==> src/rtl/cpu_pkg.sv <==
// Shared control definitions for the multicycle MIPS core: sequencer state
// encoding, decoder stage codes and the latched decoder-flag record.
package cpu_pkg;

  // Width of the post-reset hold counter (RESET_PC_HOLD range 0..7)
  localparam int HOLD_W = 3;

  // Stage codes; the decoder emits these, the sequencer consumes them
  localparam logic [2:0] STG_ID_LAST  = 3'b000;
  localparam logic [2:0] STG_EX_LAST  = 3'b100;
  localparam logic [2:0] STG_NO_MEM   = 3'b101;
  localparam logic [2:0] STG_MEM_LAST = 3'b110;
  localparam logic [2:0] STG_FULL     = 3'b111;

  typedef enum logic [2:0] {
    S_WAIT, S_IF, S_ID, S_EX, S_MEM, S_WB, S_HALT
  } seq_state_t;

  // Decoder outputs captured when leaving ID. j and halt both finish in ID,
  // so their flags never have a later consumer and are not stored here.
  typedef struct packed {
    logic [2:0] stage;
    logic       reg_write;
    logic       mem_write;
    logic       branch;
  } dec_lat_t;

  // Illegal codes 001/010/011 behave as ID-last
  function automatic logic [2:0] stage_norm(input logic [2:0] s);
    return s[2] ? s : STG_ID_LAST;
  endfunction

endpackage

==> src/rtl/perf_counter.sv <==
// Free-running wrap-around event counter with synchronous clear.
module perf_counter #(
  parameter int W = 32
) (
  input  logic         clk,
  input  logic         rst,
  input  logic         inc,
  output logic [W-1:0] count
);

  // Count qualified events; wraps naturally at 2^W
  always_ff @(posedge clk) begin
    if (rst)      count <= '0;
    else if (inc) count <= count + 1'b1;
  end

endmodule

==> src/rtl/multicycle_sequencer.sv <==
// Phase sequencer for the multicycle MIPS core. Steps each instruction
// through IF/ID/EX/MEM/WB, gates datapath writes to the right phase and
// stops in S_HALT until reset.
// Optional feature macro: SEQ_PERF_CNT_EN adds cycle_cnt / retire_cnt.
module multicycle_sequencer
  import cpu_pkg::*;
#(
  parameter int RESET_PC_HOLD = 0
) (
  input  logic        clk,
  input  logic        rst,
  input  logic [2:0]  stage,
  input  logic        reg_write,
  input  logic        mem_write,
  input  logic        branch,
  input  logic        jump,
  input  logic        halt,
  input  logic        branch_taken,
  input  logic        mem_ready,
  output logic        if_en,
  output logic        id_en,
  output logic        ex_en,
  output logic        mem_en,
  output logic        wb_en,
  output logic        ir_write,
  output logic        pc_inc_write,
  output logic        pc_jump_write,
  output logic        pc_branch_write,
  output logic        rf_we,
  output logic        dm_we,
  output logic        instr_done,
  output logic        halted
`ifdef SEQ_PERF_CNT_EN
  ,
  output logic [31:0] cycle_cnt,
  output logic [31:0] retire_cnt
`endif
);

  localparam seq_state_t RST_STATE = (RESET_PC_HOLD == 0) ? S_IF : S_WAIT;
  localparam logic [HOLD_W-1:0] HOLD_LAST =
    HOLD_W'((RESET_PC_HOLD == 0) ? 0 : RESET_PC_HOLD - 1);

  seq_state_t        state;
  logic [HOLD_W-1:0] hold_cnt;
  dec_lat_t          lat;
  logic [2:0]        stage_n;

  assign stage_n = stage_norm(stage);

  // Phase FSM; decoder flags are captured on the edge leaving ID
  always_ff @(posedge clk) begin
    if (rst) begin
      state    <= RST_STATE;
      hold_cnt <= '0;
      lat      <= '0;
    end else begin
      case (state)
        S_WAIT: begin
          if (hold_cnt == HOLD_LAST) state <= S_IF;
          else                       hold_cnt <= hold_cnt + 1'b1;
        end
        S_IF: state <= S_ID;
        S_ID: begin
          lat <= {stage_n, reg_write, mem_write, branch};
          if (halt)                        state <= S_HALT;
          else if (stage_n == STG_ID_LAST) state <= S_IF;
          else                             state <= S_EX;
        end
        S_EX: begin
          case (lat.stage)
            STG_NO_MEM:             state <= S_WB;
            STG_MEM_LAST, STG_FULL: state <= S_MEM;
            default:                state <= S_IF;
          endcase
        end
        S_MEM: begin
          // hold here until the data memory accepts the access
          if (mem_ready) state <= (lat.stage == STG_FULL) ? S_WB : S_IF;
        end
        S_WB:    state <= S_IF;
        S_HALT:  state <= S_HALT;
        default: state <= S_IF;
      endcase
    end
  end

  assign if_en  = (state == S_IF);
  assign id_en  = (state == S_ID);
  assign ex_en  = (state == S_EX);
  assign mem_en = (state == S_MEM);
  assign wb_en  = (state == S_WB);
  assign halted = (state == S_HALT);

  assign ir_write        = if_en;
  assign pc_inc_write    = if_en;
  // jump resolves in ID, before any flag is latched
  assign pc_jump_write   = id_en & jump & ~halt;
  assign pc_branch_write = ex_en & lat.branch & branch_taken;
  assign rf_we           = wb_en & lat.reg_write;
  assign dm_we           = mem_en & lat.mem_write & mem_ready;

  // ID-last instructions end before latching, so that term uses live inputs
  assign instr_done = (id_en & ~halt & (stage_n == STG_ID_LAST))
                    | (ex_en & (lat.stage == STG_EX_LAST))
                    | (mem_en & mem_ready & (lat.stage == STG_MEM_LAST))
                    | wb_en;

`ifdef SEQ_PERF_CNT_EN
  perf_counter #(.W(32)) u_cycle_cnt (
    .clk   (clk),
    .rst   (rst),
    .inc   (state != S_HALT),
    .count (cycle_cnt)
  );

  perf_counter #(.W(32)) u_retire_cnt (
    .clk   (clk),
    .rst   (rst),
    .inc   (instr_done),
    .count (retire_cnt)
  );
`endif

endmodule

==> config.mk <==
export PLATFORM = ihp-sg13g2
export DESIGN_NAME = multicycle_sequencer
export DESIGN_NICKNAME = d
export VERILOG_FILES = /design/src/rtl/cpu_pkg.sv /design/src/rtl/perf_counter.sv /design/src/rtl/multicycle_sequencer.sv
export SDC_FILE = /design/constraint.sdc
export NUM_CORES = 1
export LEC_CHECK = 0
export BUFFER_PORTS_ARGS = -buffer_cell sg13g2_buf_2
export CORE_AREA = 24 24 87 90
export DETAILED_ROUTE_END_ITERATION = 7
export DIE_AREA = 0 0 111 114
export PLACE_DENSITY_LB_ADDON = 0.08
export SETUP_SLACK_MARGIN = 0.4
export SYNTH_ARGS = -nofsm -noshare
export SYNTH_HDL_FRONTEND = slang
export SYNTH_SLANG_ARGS = --single-unit
==> constraint.sdc <==
create_clock -name clk -period 0.8 [get_ports clk]
set_input_delay 0.16 -clock clk [delete_from_list [all_inputs] [get_ports clk]]
set_output_delay 0.16 -clock clk [all_outputs]
set_load 0.01 [all_outputs]
# Word level (Yosys, flattened, before mapping)
# Index checks and enable logic that the tools add are counted.
# word_totals
ramBits,0
latch_bits,0
n_memories,0
reg_bits,12
mem_bits_ro,0
# op_classes
multipliers,0
n_shift,0
reduce_logical,6
n_eq_ne,12
n_div,0
mux,8
order_cmp,0
addsub,1
bitwise,17
# ops
cell,count
3-bit equality test (second input constant),7
3-bit case mux with 6 select lines,1
3-bit 2-to-1 mux,5
1-bit AND,12
3-bit logical NOT,3
3-bit by 2-bit equality test with 1-bit output (second input constant),2
3-bit case mux with 2 select lines,1
2-bit != test (second input constant),2
2-bit AND reduction,2
3-bit by 1-bit adder with 3-bit output (second input constant),1
3-bit by 1-bit equality test with 1-bit output (second input constant),1
1-bit bitwise OR,3
2-bit 2-to-1 mux,1
1-bit NOT,2
2-bit OR reduction,1

# Longest topological paths before layout
# Gate-level depths: netlist (run 1).
# logic_depth
word_depth,6
ltp_mapped,5

# Worst setup path before layout (run 1)
# OpenSTA, ideal clock, no wires.
# synth_timing
kind,register to output
from,register state[1]
to,output instr_done
n_path_buf,1
setup_slack_ns,-0.004
t_arrival_ns,0.644
path_stages_with_launch,6
cell_sequence,dfrbpq_1 -> buf_8 -> nand3b_1 -> nor2_1 -> a21oi_1 -> o21ai_1
# synth_between
elab_chain_cells,6
elab_cells_between_ends,12
cone_classes,eq/ne: 4; bitwise: 8
# synth_rtl
element,line_no,rtl
"start, declared",multicycle_sequencer.sv:44,seq_state_t state;
"start signal, assigned",multicycle_sequencer.sv:79,if (mem_ready) state <= (lat.stage == STG_FULL) ? S_WB : S_IF;
3-bit by 2-bit equality test with 1-bit output,multicycle_sequencer.sv:89,assign id_en = (state == S_ID);
1-bit AND (2 in series),multicycle_sequencer.sv:104,assign instr_done = (id_en & ~halt & (stage_n == STG_ID_LAST))
1-bit bitwise OR,multicycle_sequencer.sv:105,| (ex_en & (lat.stage == STG_EX_LAST))
1-bit bitwise OR,multicycle_sequencer.sv:106,| (mem_en & mem_ready & (lat.stage == STG_MEM_LAST))
1-bit bitwise OR *,multicycle_sequencer.sv:107,| wb_en;
"end, declared",multicycle_sequencer.sv:31,"output logic instr_done,"
# Every way passes the cells marked *; elsewhere a longest branch is shown, timed or not.

# Worst setup path after layout (run 1)
# layout_timing
from,register state[0]
to,output instr_done
# Same word-level chain as after synthesis.

==> impl_metrics.tcl, run 1 <==
set metrics [dict create \
    start_util_pct 33.9 \
    cts_tree "built" \
    numCtsBuffers 3 \
    die_w_um 111 \
    coreArea_sq_um 3800 \
    via_count 799 \
    outcome "complete, but fails checks" \
    nWellTaps 0 \
    yosysTopAreaCell "dfrbpq_1" \
    utilization_pct 55.2 \
    rows 16 \
    drt_first_pass_iters 4 \
    ys_seq_area_share_pct 45.6 \
    synth.ff_latch_count 12 \
    antenna_cells 0 \
    setup_violations 25 \
    min-delay-start "mem_write" \
    ant_nets 0 \
    wl_metal4_um 177 \
    portBuffers 24 \
    drtIter0Drc 78 \
    violations "negative setup slack" \
    grt_pass1_wl_um 5090 \
    muxShareOfSynthArea_pct 0 \
    reg2reg_to "lat[3]" \
    reg2reg_from "state[0]" \
    fin_nets 175 \
    hold_buffers 0 \
    drive_gt1_share_pct 39.5 \
    period_needed_ps 1060 \
    maxCapViolCount 0 \
    fin_ws_ps -260 \
    synth_comb_area_leader "simple AND/OR/NAND/NOR gates" \
    synthMostInstantiatedCell "nand2_1" \
    crit_fanout 7 \
    cp-endpoint "instr_done" \
    hold_ws_ps 146 \
    grt_start_max_net_pins 8 \
    cts.sink_count 12 \
    tns_ps -4320 \
    ys_warn_count 1 \
    syn-instance-count 86 \
    synth.distinct_cells 27 \
    synth_compound_area_share_pct 11.7 \
    die_h_um 114 \
    routedLengthmetal2_um 1860 \
    worstSetupPathType "reg -> out" \
    wirelength_um 3320 \
    final_max_slew_viol_count 0 \
    cts.path.max_buffers 2 \
    drcViolationCount 0 \
    htree_levels 1 \
    synth_xor_area_share_pct 3.38 \
    die_area_sq_um 12700 \
    area_growth_pct 63.0 \
    root_buffer "buf_2" \
    rr_worst_depth 9 \
    clk_pin_slew_worst_paths_ps 80 \
    period_share_pct 132 \
    highest_layer "Metal5" \
    fmax_ghz 0.944 \
    track_usage_pct 3.76 \
    syn_area_sq_um 1290 \
    dr_wl_metal3_um 1280 \
    netlist_top_cells_count "13 x nand2_1, 12 x dfrbpq_1, 10 x a21oi_1" \
    clk_latency_ps 170 \
    hold_viol_final 0 \
    drv_fanout 0 \
    grt_pass1_vias 819 \
    p_leak_nw 118 \
    rsz0062_at_grt "true" \
    avgViaCountPerCell 4.93 \
    place_congestion 0.509 \
    yosysTopAreaCellShare_pct 45.6 \
    rrSetupSlack_ps -180 \
    crit_start "state[0]" \
    gr-total-overflow 0 \
    worstSetupStartpointType "flop" \
    powerDensity_nw_per_um2 702 \
    required_ps 640 \
    io_pins 25 \
    hp-class "in -> reg" \
    worstPathArrival_ps 900 \
    synth-simple-area-share_pct 33.1 \
    tightestPinTransition_ps 155 \
    max_slew_margin_pct 93.8 \
    grt_antenna_before_repair 0 \
    wl_per_cell_um 20.5 \
    ys.flop_type "dfrbpq_1" \
    syn_area_per_cell_sq_um 15.0 \
    ir_worst_vdd_v 0.00514 \
    place.detailed.hpwl_um 2430 \
    worstSetupEndpointType "output port" \
    yosys-top-cells-area "dfrbpq_1 46%, nand2_1 7.3%, a21oi_1 7.0%" \
    skew_ps 10.9 \
]
## metal layers
layer,track usage [%],vias up
Metal1,-,430
Metal4,0.347,2
Metal2,10.5,344
Metal5,0,-
Metal3,5.03,23
## flip-flops by register name (all words and copies together), names as in the netlist
register,cells
lat,6
hold_cnt,3
state,3
## layout make-up
cell class                      instances  area (sq um)
Multi-Input combinational cell         65           673
Inverter                                4          38.1
Clock buffer                            4          34.5
Sequential cell                        12           593
Tie cell                               12          87.1
Fill cell                             231          1700
Timing Repair Buffer                   65           673
## layout by cell type (no fill, tap or decap), drive strengths merged
cell type	count
nand2	14
and2	5
nand2b	5
o21ai	1
nand4	1
nor3	4
nor2b	5
inv	4
and3	1
nand3b	2
nand3	3
a21oi	11
a21o	2
a22oi	1
buf	69
dfrbpq	12
tiehi	12
nor2	7
xor2	2
xnor2	1
## worst max-delay path: stages, from the launching register on
cell,delay [ps]
dfrbpq_2,240
nand3b_1,140
nor2_1,90
a21oi_1,50
o21ai_1,110
buf_2,110
## timing repair
item	4_1_cts	5_1_grt
resized for setup	18	8
setup endpoints to repair	25	25
pin swaps	9	1
setup buffers	18	1
## power breakdown
part / total [mW] / internal, mW / switching [mW]
clock: 0.217 / 0.0891 / 0.128
combinational: 0.393 / 0.224 / 0.168
sequential: 0.865 / 0.842 / 0.0230
total: 1.47 / 1.16 / 0.319
## per-stage QoR
| step | setup WS [ps] | total power, mW | cell area (sq um) | instances |
|---|---|---|---|---|
| 4_1_cts | -224 | 1.45 | 2040 | 161 |
| 6_report | -260 | 1.47 | 2100 | 162 |
| 5_1_grt | -357 | 1.54 | 2100 | 162 |
| 3_5_place_dp | -79.7 | 1.14 | 1740 | 139 |
| 2_1_floorplan | 13.9 | 1.04 | 1410 | 97 |
| 3_3_place_gp | -29.3 | 1.14 | 1740 | 139 |
## how the worst min path moves through the flow
| stage | endpoint | slack, ps | depth (start not counted) |
|---|---|---|---|
| after floorplan | lat[5] | 210 | 1 |
| after global placement | lat[0] | 290 | 2 |
| after detailed placement | lat[1] | 290 | 2 |
| after CTS | lat[1] | 140 | 3 |
| after global routing | lat[2] | 140 | 3 |
| final | lat[1] | 150 | 3 |
## logic make-up (layout without fill, tap and decap cells)
| kind of cell | Yosys count | in the layout |
|---|---|---|
| AND/OR/NAND/NOR | 47 | 47 |
| AO/OA/AOI/OAI | 15 | 15 |
| flip-flops | 12 | 12 |
| buffers and inverters | 8 | 73 |
| XOR/XNOR | 3 | 3 |
| other | 1 | 12 |
Power figures use the tool's default switching activity.
==> run 2, diff against run 1 <==
--- a/config.mk
+++ b/config.mk
@@ -5,6 +5,7 @@
 export SDC_FILE = /design/constraint.sdc
 export NUM_CORES = 1
 export LEC_CHECK = 0
+export ABC_AREA = 1
 export BUFFER_PORTS_ARGS = -buffer_cell sg13g2_buf_2
 export CORE_AREA = 24 24 87 90
 export DETAILED_ROUTE_END_ITERATION = 7
==> impl_metrics.tcl, run 2 <==
set metrics [dict create \
    rows 16 \
    cts_tree "built" \
    place_congestion 0.464 \
    top_register "lat" \
    drcViolationCount 0 \
    worstSetupStartpointType "flop" \
    io_pins 25 \
    max_slew_margin_pct 93.5 \
    syn_area_sq_um 1280 \
    largest_reg_flops 6 \
    nFillCells 218 \
    dp_slack_ps -94.5 \
    yosysTopAreaCellShare_pct 45.8 \
    drtIter0Drc 51 \
    cts.path.max_buffers 2 \
    start_util_pct 33.8 \
    syn_area_per_cell_sq_um 13.2 \
    utilization_pct 61.3 \
    coreArea_sq_um 3800 \
    antenna_cells 0 \
    violations "negative setup slack" \
    worstPathArrival_ps 1170 \
    outcome "complete, but fails checks" \
    reg2reg_from "state[1]" \
    ys_seq_area_share_pct 45.8 \
    maxCapViolCount 0 \
    hold_buffers 0 \
    rsz0062_at_grt "true" \
    comb_power_share_pct 28.9 \
    hold_viol_final 0 \
    ir_worst_vdd_v 0.0113 \
    yosys-top-cells-area "dfrbpq_1 46%, nand2_1 10%, a21oi_1 7.8%" \
    intPower_mw 1.19 \
    placed_cells 153 \
    period_share_pct 140 \
    p_seq_share_pct 56.3 \
    rr_worst_depth 9 \
    fmax_ghz 0.895 \
    portBuffers 24 \
    gr-total-overflow 0 \
    fin_ws_ps -318 \
    final_max_slew_viol_count 0 \
    grt_start_max_net_pins 8 \
    hp-class "in -> reg" \
    grt_pass1_vias 877 \
    rrSetupSlack_ps -320 \
    min_to "lat[1]" \
    root_buffer "buf_2" \
    p_leak_nw 108 \
    wirelength_um 3660 \
    fin_nets 200 \
    min-delay-start "mem_write" \
    worstSetupPathType "reg -> reg" \
    synthMostInstantiatedCell "nand2_1" \
    drive_gt1_share_pct 41.7 \
    grt_pass1_wl_um 5520 \
    place.detailed.hpwl_um 2580 \
    cts.sink_count 12 \
    setup_violations 25 \
    period_needed_ps 1120 \
    final_common_cell "buf_1" \
    track_usage_pct 4.10 \
    yosysTopAreaCell "dfrbpq_1" \
    required_ps 850 \
    synth.distinct_cells 20 \
    avgViaCountPerCell 4.57 \
    drv_fanout 0 \
    ys.flop_type "dfrbpq_1" \
    reg2reg_to "state[2]" \
    ant_nets 0 \
    layout.cells.non_filler 187 \
    numCtsBuffers 3 \
    clk_pin_slew_worst_paths_ps 80 \
    synth.ff_latch_count 12 \
    die_w_um 111 \
    tightestPinTransition_ps 163 \
    drt_first_pass_iters 4 \
    grt_antenna_before_repair 0 \
    worstSetupEndpointType "flop" \
    syn-instance-count 97 \
    htree_levels 1 \
    clockPowerShare_pct 14.8 \
    skew_ps 2.81 \
    top_regs "lat: 6 flops, hold_cnt: 3 flops, state: 3 flops" \
    clk_latency_ps 180 \
    die_area_sq_um 12700 \
    area_growth_pct 81.5 \
    power_switching_uw 359 \
    via_count 854 \
    ys_warn_count 1 \
    die_h_um 114 \
    layout_common_cells "38 x buf_1, 34 x buf_2, 12 x tiehi, 10 x nand2_1" \
    nWellTaps 0 \
    powerDensity_nw_per_um2 663 \
    crit_fanout 5 \
    wl_per_cell_um 19.6 \
    holdPathStages 3 \
    p_sw_share_pct 23.2 \
    netlist_top_cells_count "18 x nand2_1, 13 x inv_1, 12 x dfrbpq_1" \
]
## run 2: changes by cell type in the layout (fill, tap and decap cells not counted), moves of 4 or more
| cell | before | now |
|---|---|---|
| inv_1 | 1 | 9 |
| buf_1 | 31 | 38 |
| nand2_1 | 6 | 10 |
| buf_2 | 30 | 34 |
| o21ai_1 | 1 | 5 |
| and2_1 | 4 | 0 |
## run 2: layout make-up
type | instances | area, sq um | share of cell area (%)
tie cells | 12 | 87.1 | 3.74
inverters | 17 | 129 | 5.53
flip-flops and latches | 12 | 593 | 25.4
clock buffers | 4 | 34.5 | 1.48
multi-input cells | 65 | 679 | 29.1
repair buffers | 77 | 809 | 34.7
## run 2: per-stage QoR
step	setup TNS (ps)	total power, mW	instance area [sq um]	hold WS [ps]
finish	-4870	1.55	2330	139
global placement	-692	1.12	1750	283
global route	-6660	1.62	2330	120
CTS	-3650	1.49	2160	132
floorplan	-244	1.00	1370	213
detailed placement	-916	1.12	1750	291
## run 2: power by group through the flow
| stage | clock network (mW) | registers [mW] | logic [mW] |
|---|---|---|---|
| after floorplan | 0 | 0.888 | 0.113 |
| after global placement | 0 | 0.889 | 0.235 |
| after detailed placement | 0 | 0.889 | 0.236 |
| after CTS | 0.236 | 0.870 | 0.385 |
| after global routing | 0.265 | 0.868 | 0.483 |
| final | 0.229 | 0.870 | 0.446 |
## run 2: worst max-delay path by stage
stage	cells after the start	endpoint	startpoint	slack, ps
floorplan	5	pc_jump_write	state[1]	-80
global placement	5	instr_done	state[2]	-90
detailed placement	7	lat[4]	state[1]	-90
CTS	5	instr_done	state[1]	-220
global route	10	state[2]	state[2]	-350
finish	9	state[2]	state[1]	-320
## run 2: kinds of logic (layout without fill, tap and decap cells)
group | count (synthesis) | in the layout | share of synthesized area [%]
compound gates | 16 | 16 | 11.3
xor+xnor | 1 | 1 | 1.13
buf+inv | 19 | 98 | 9.46
flops | 12 | 12 | 45.8
other cells | 1 | 12 | 0.565
simple gates | 48 | 48 | 31.8
## run 2: repair_timing
item,in CTS,in global routing
setup buffers,20,10
resized for setup,29,18
pin swaps,11,9
setup endpoints to repair,25,25
## run 2: worst max-delay path: stages (launching register included)
cell and delay (ps):
dfrbpq_2 240, nand3_1 150, buf_1 100, buf_1 70, buf_1 70, buf_1 60
buf_1 70, nor3_2 90, nor3_1 70, nor2b_1 80
## run 2: per-layer routing
| metal | GRT usage, % | wire length [um] |
|---|---|---|
| Metal5 | 0 | 0 |
| Metal4 | 0 | 38 |
| Metal3 | 5.51 | 1290 |
| Metal2 | 11.8 | 2330 |
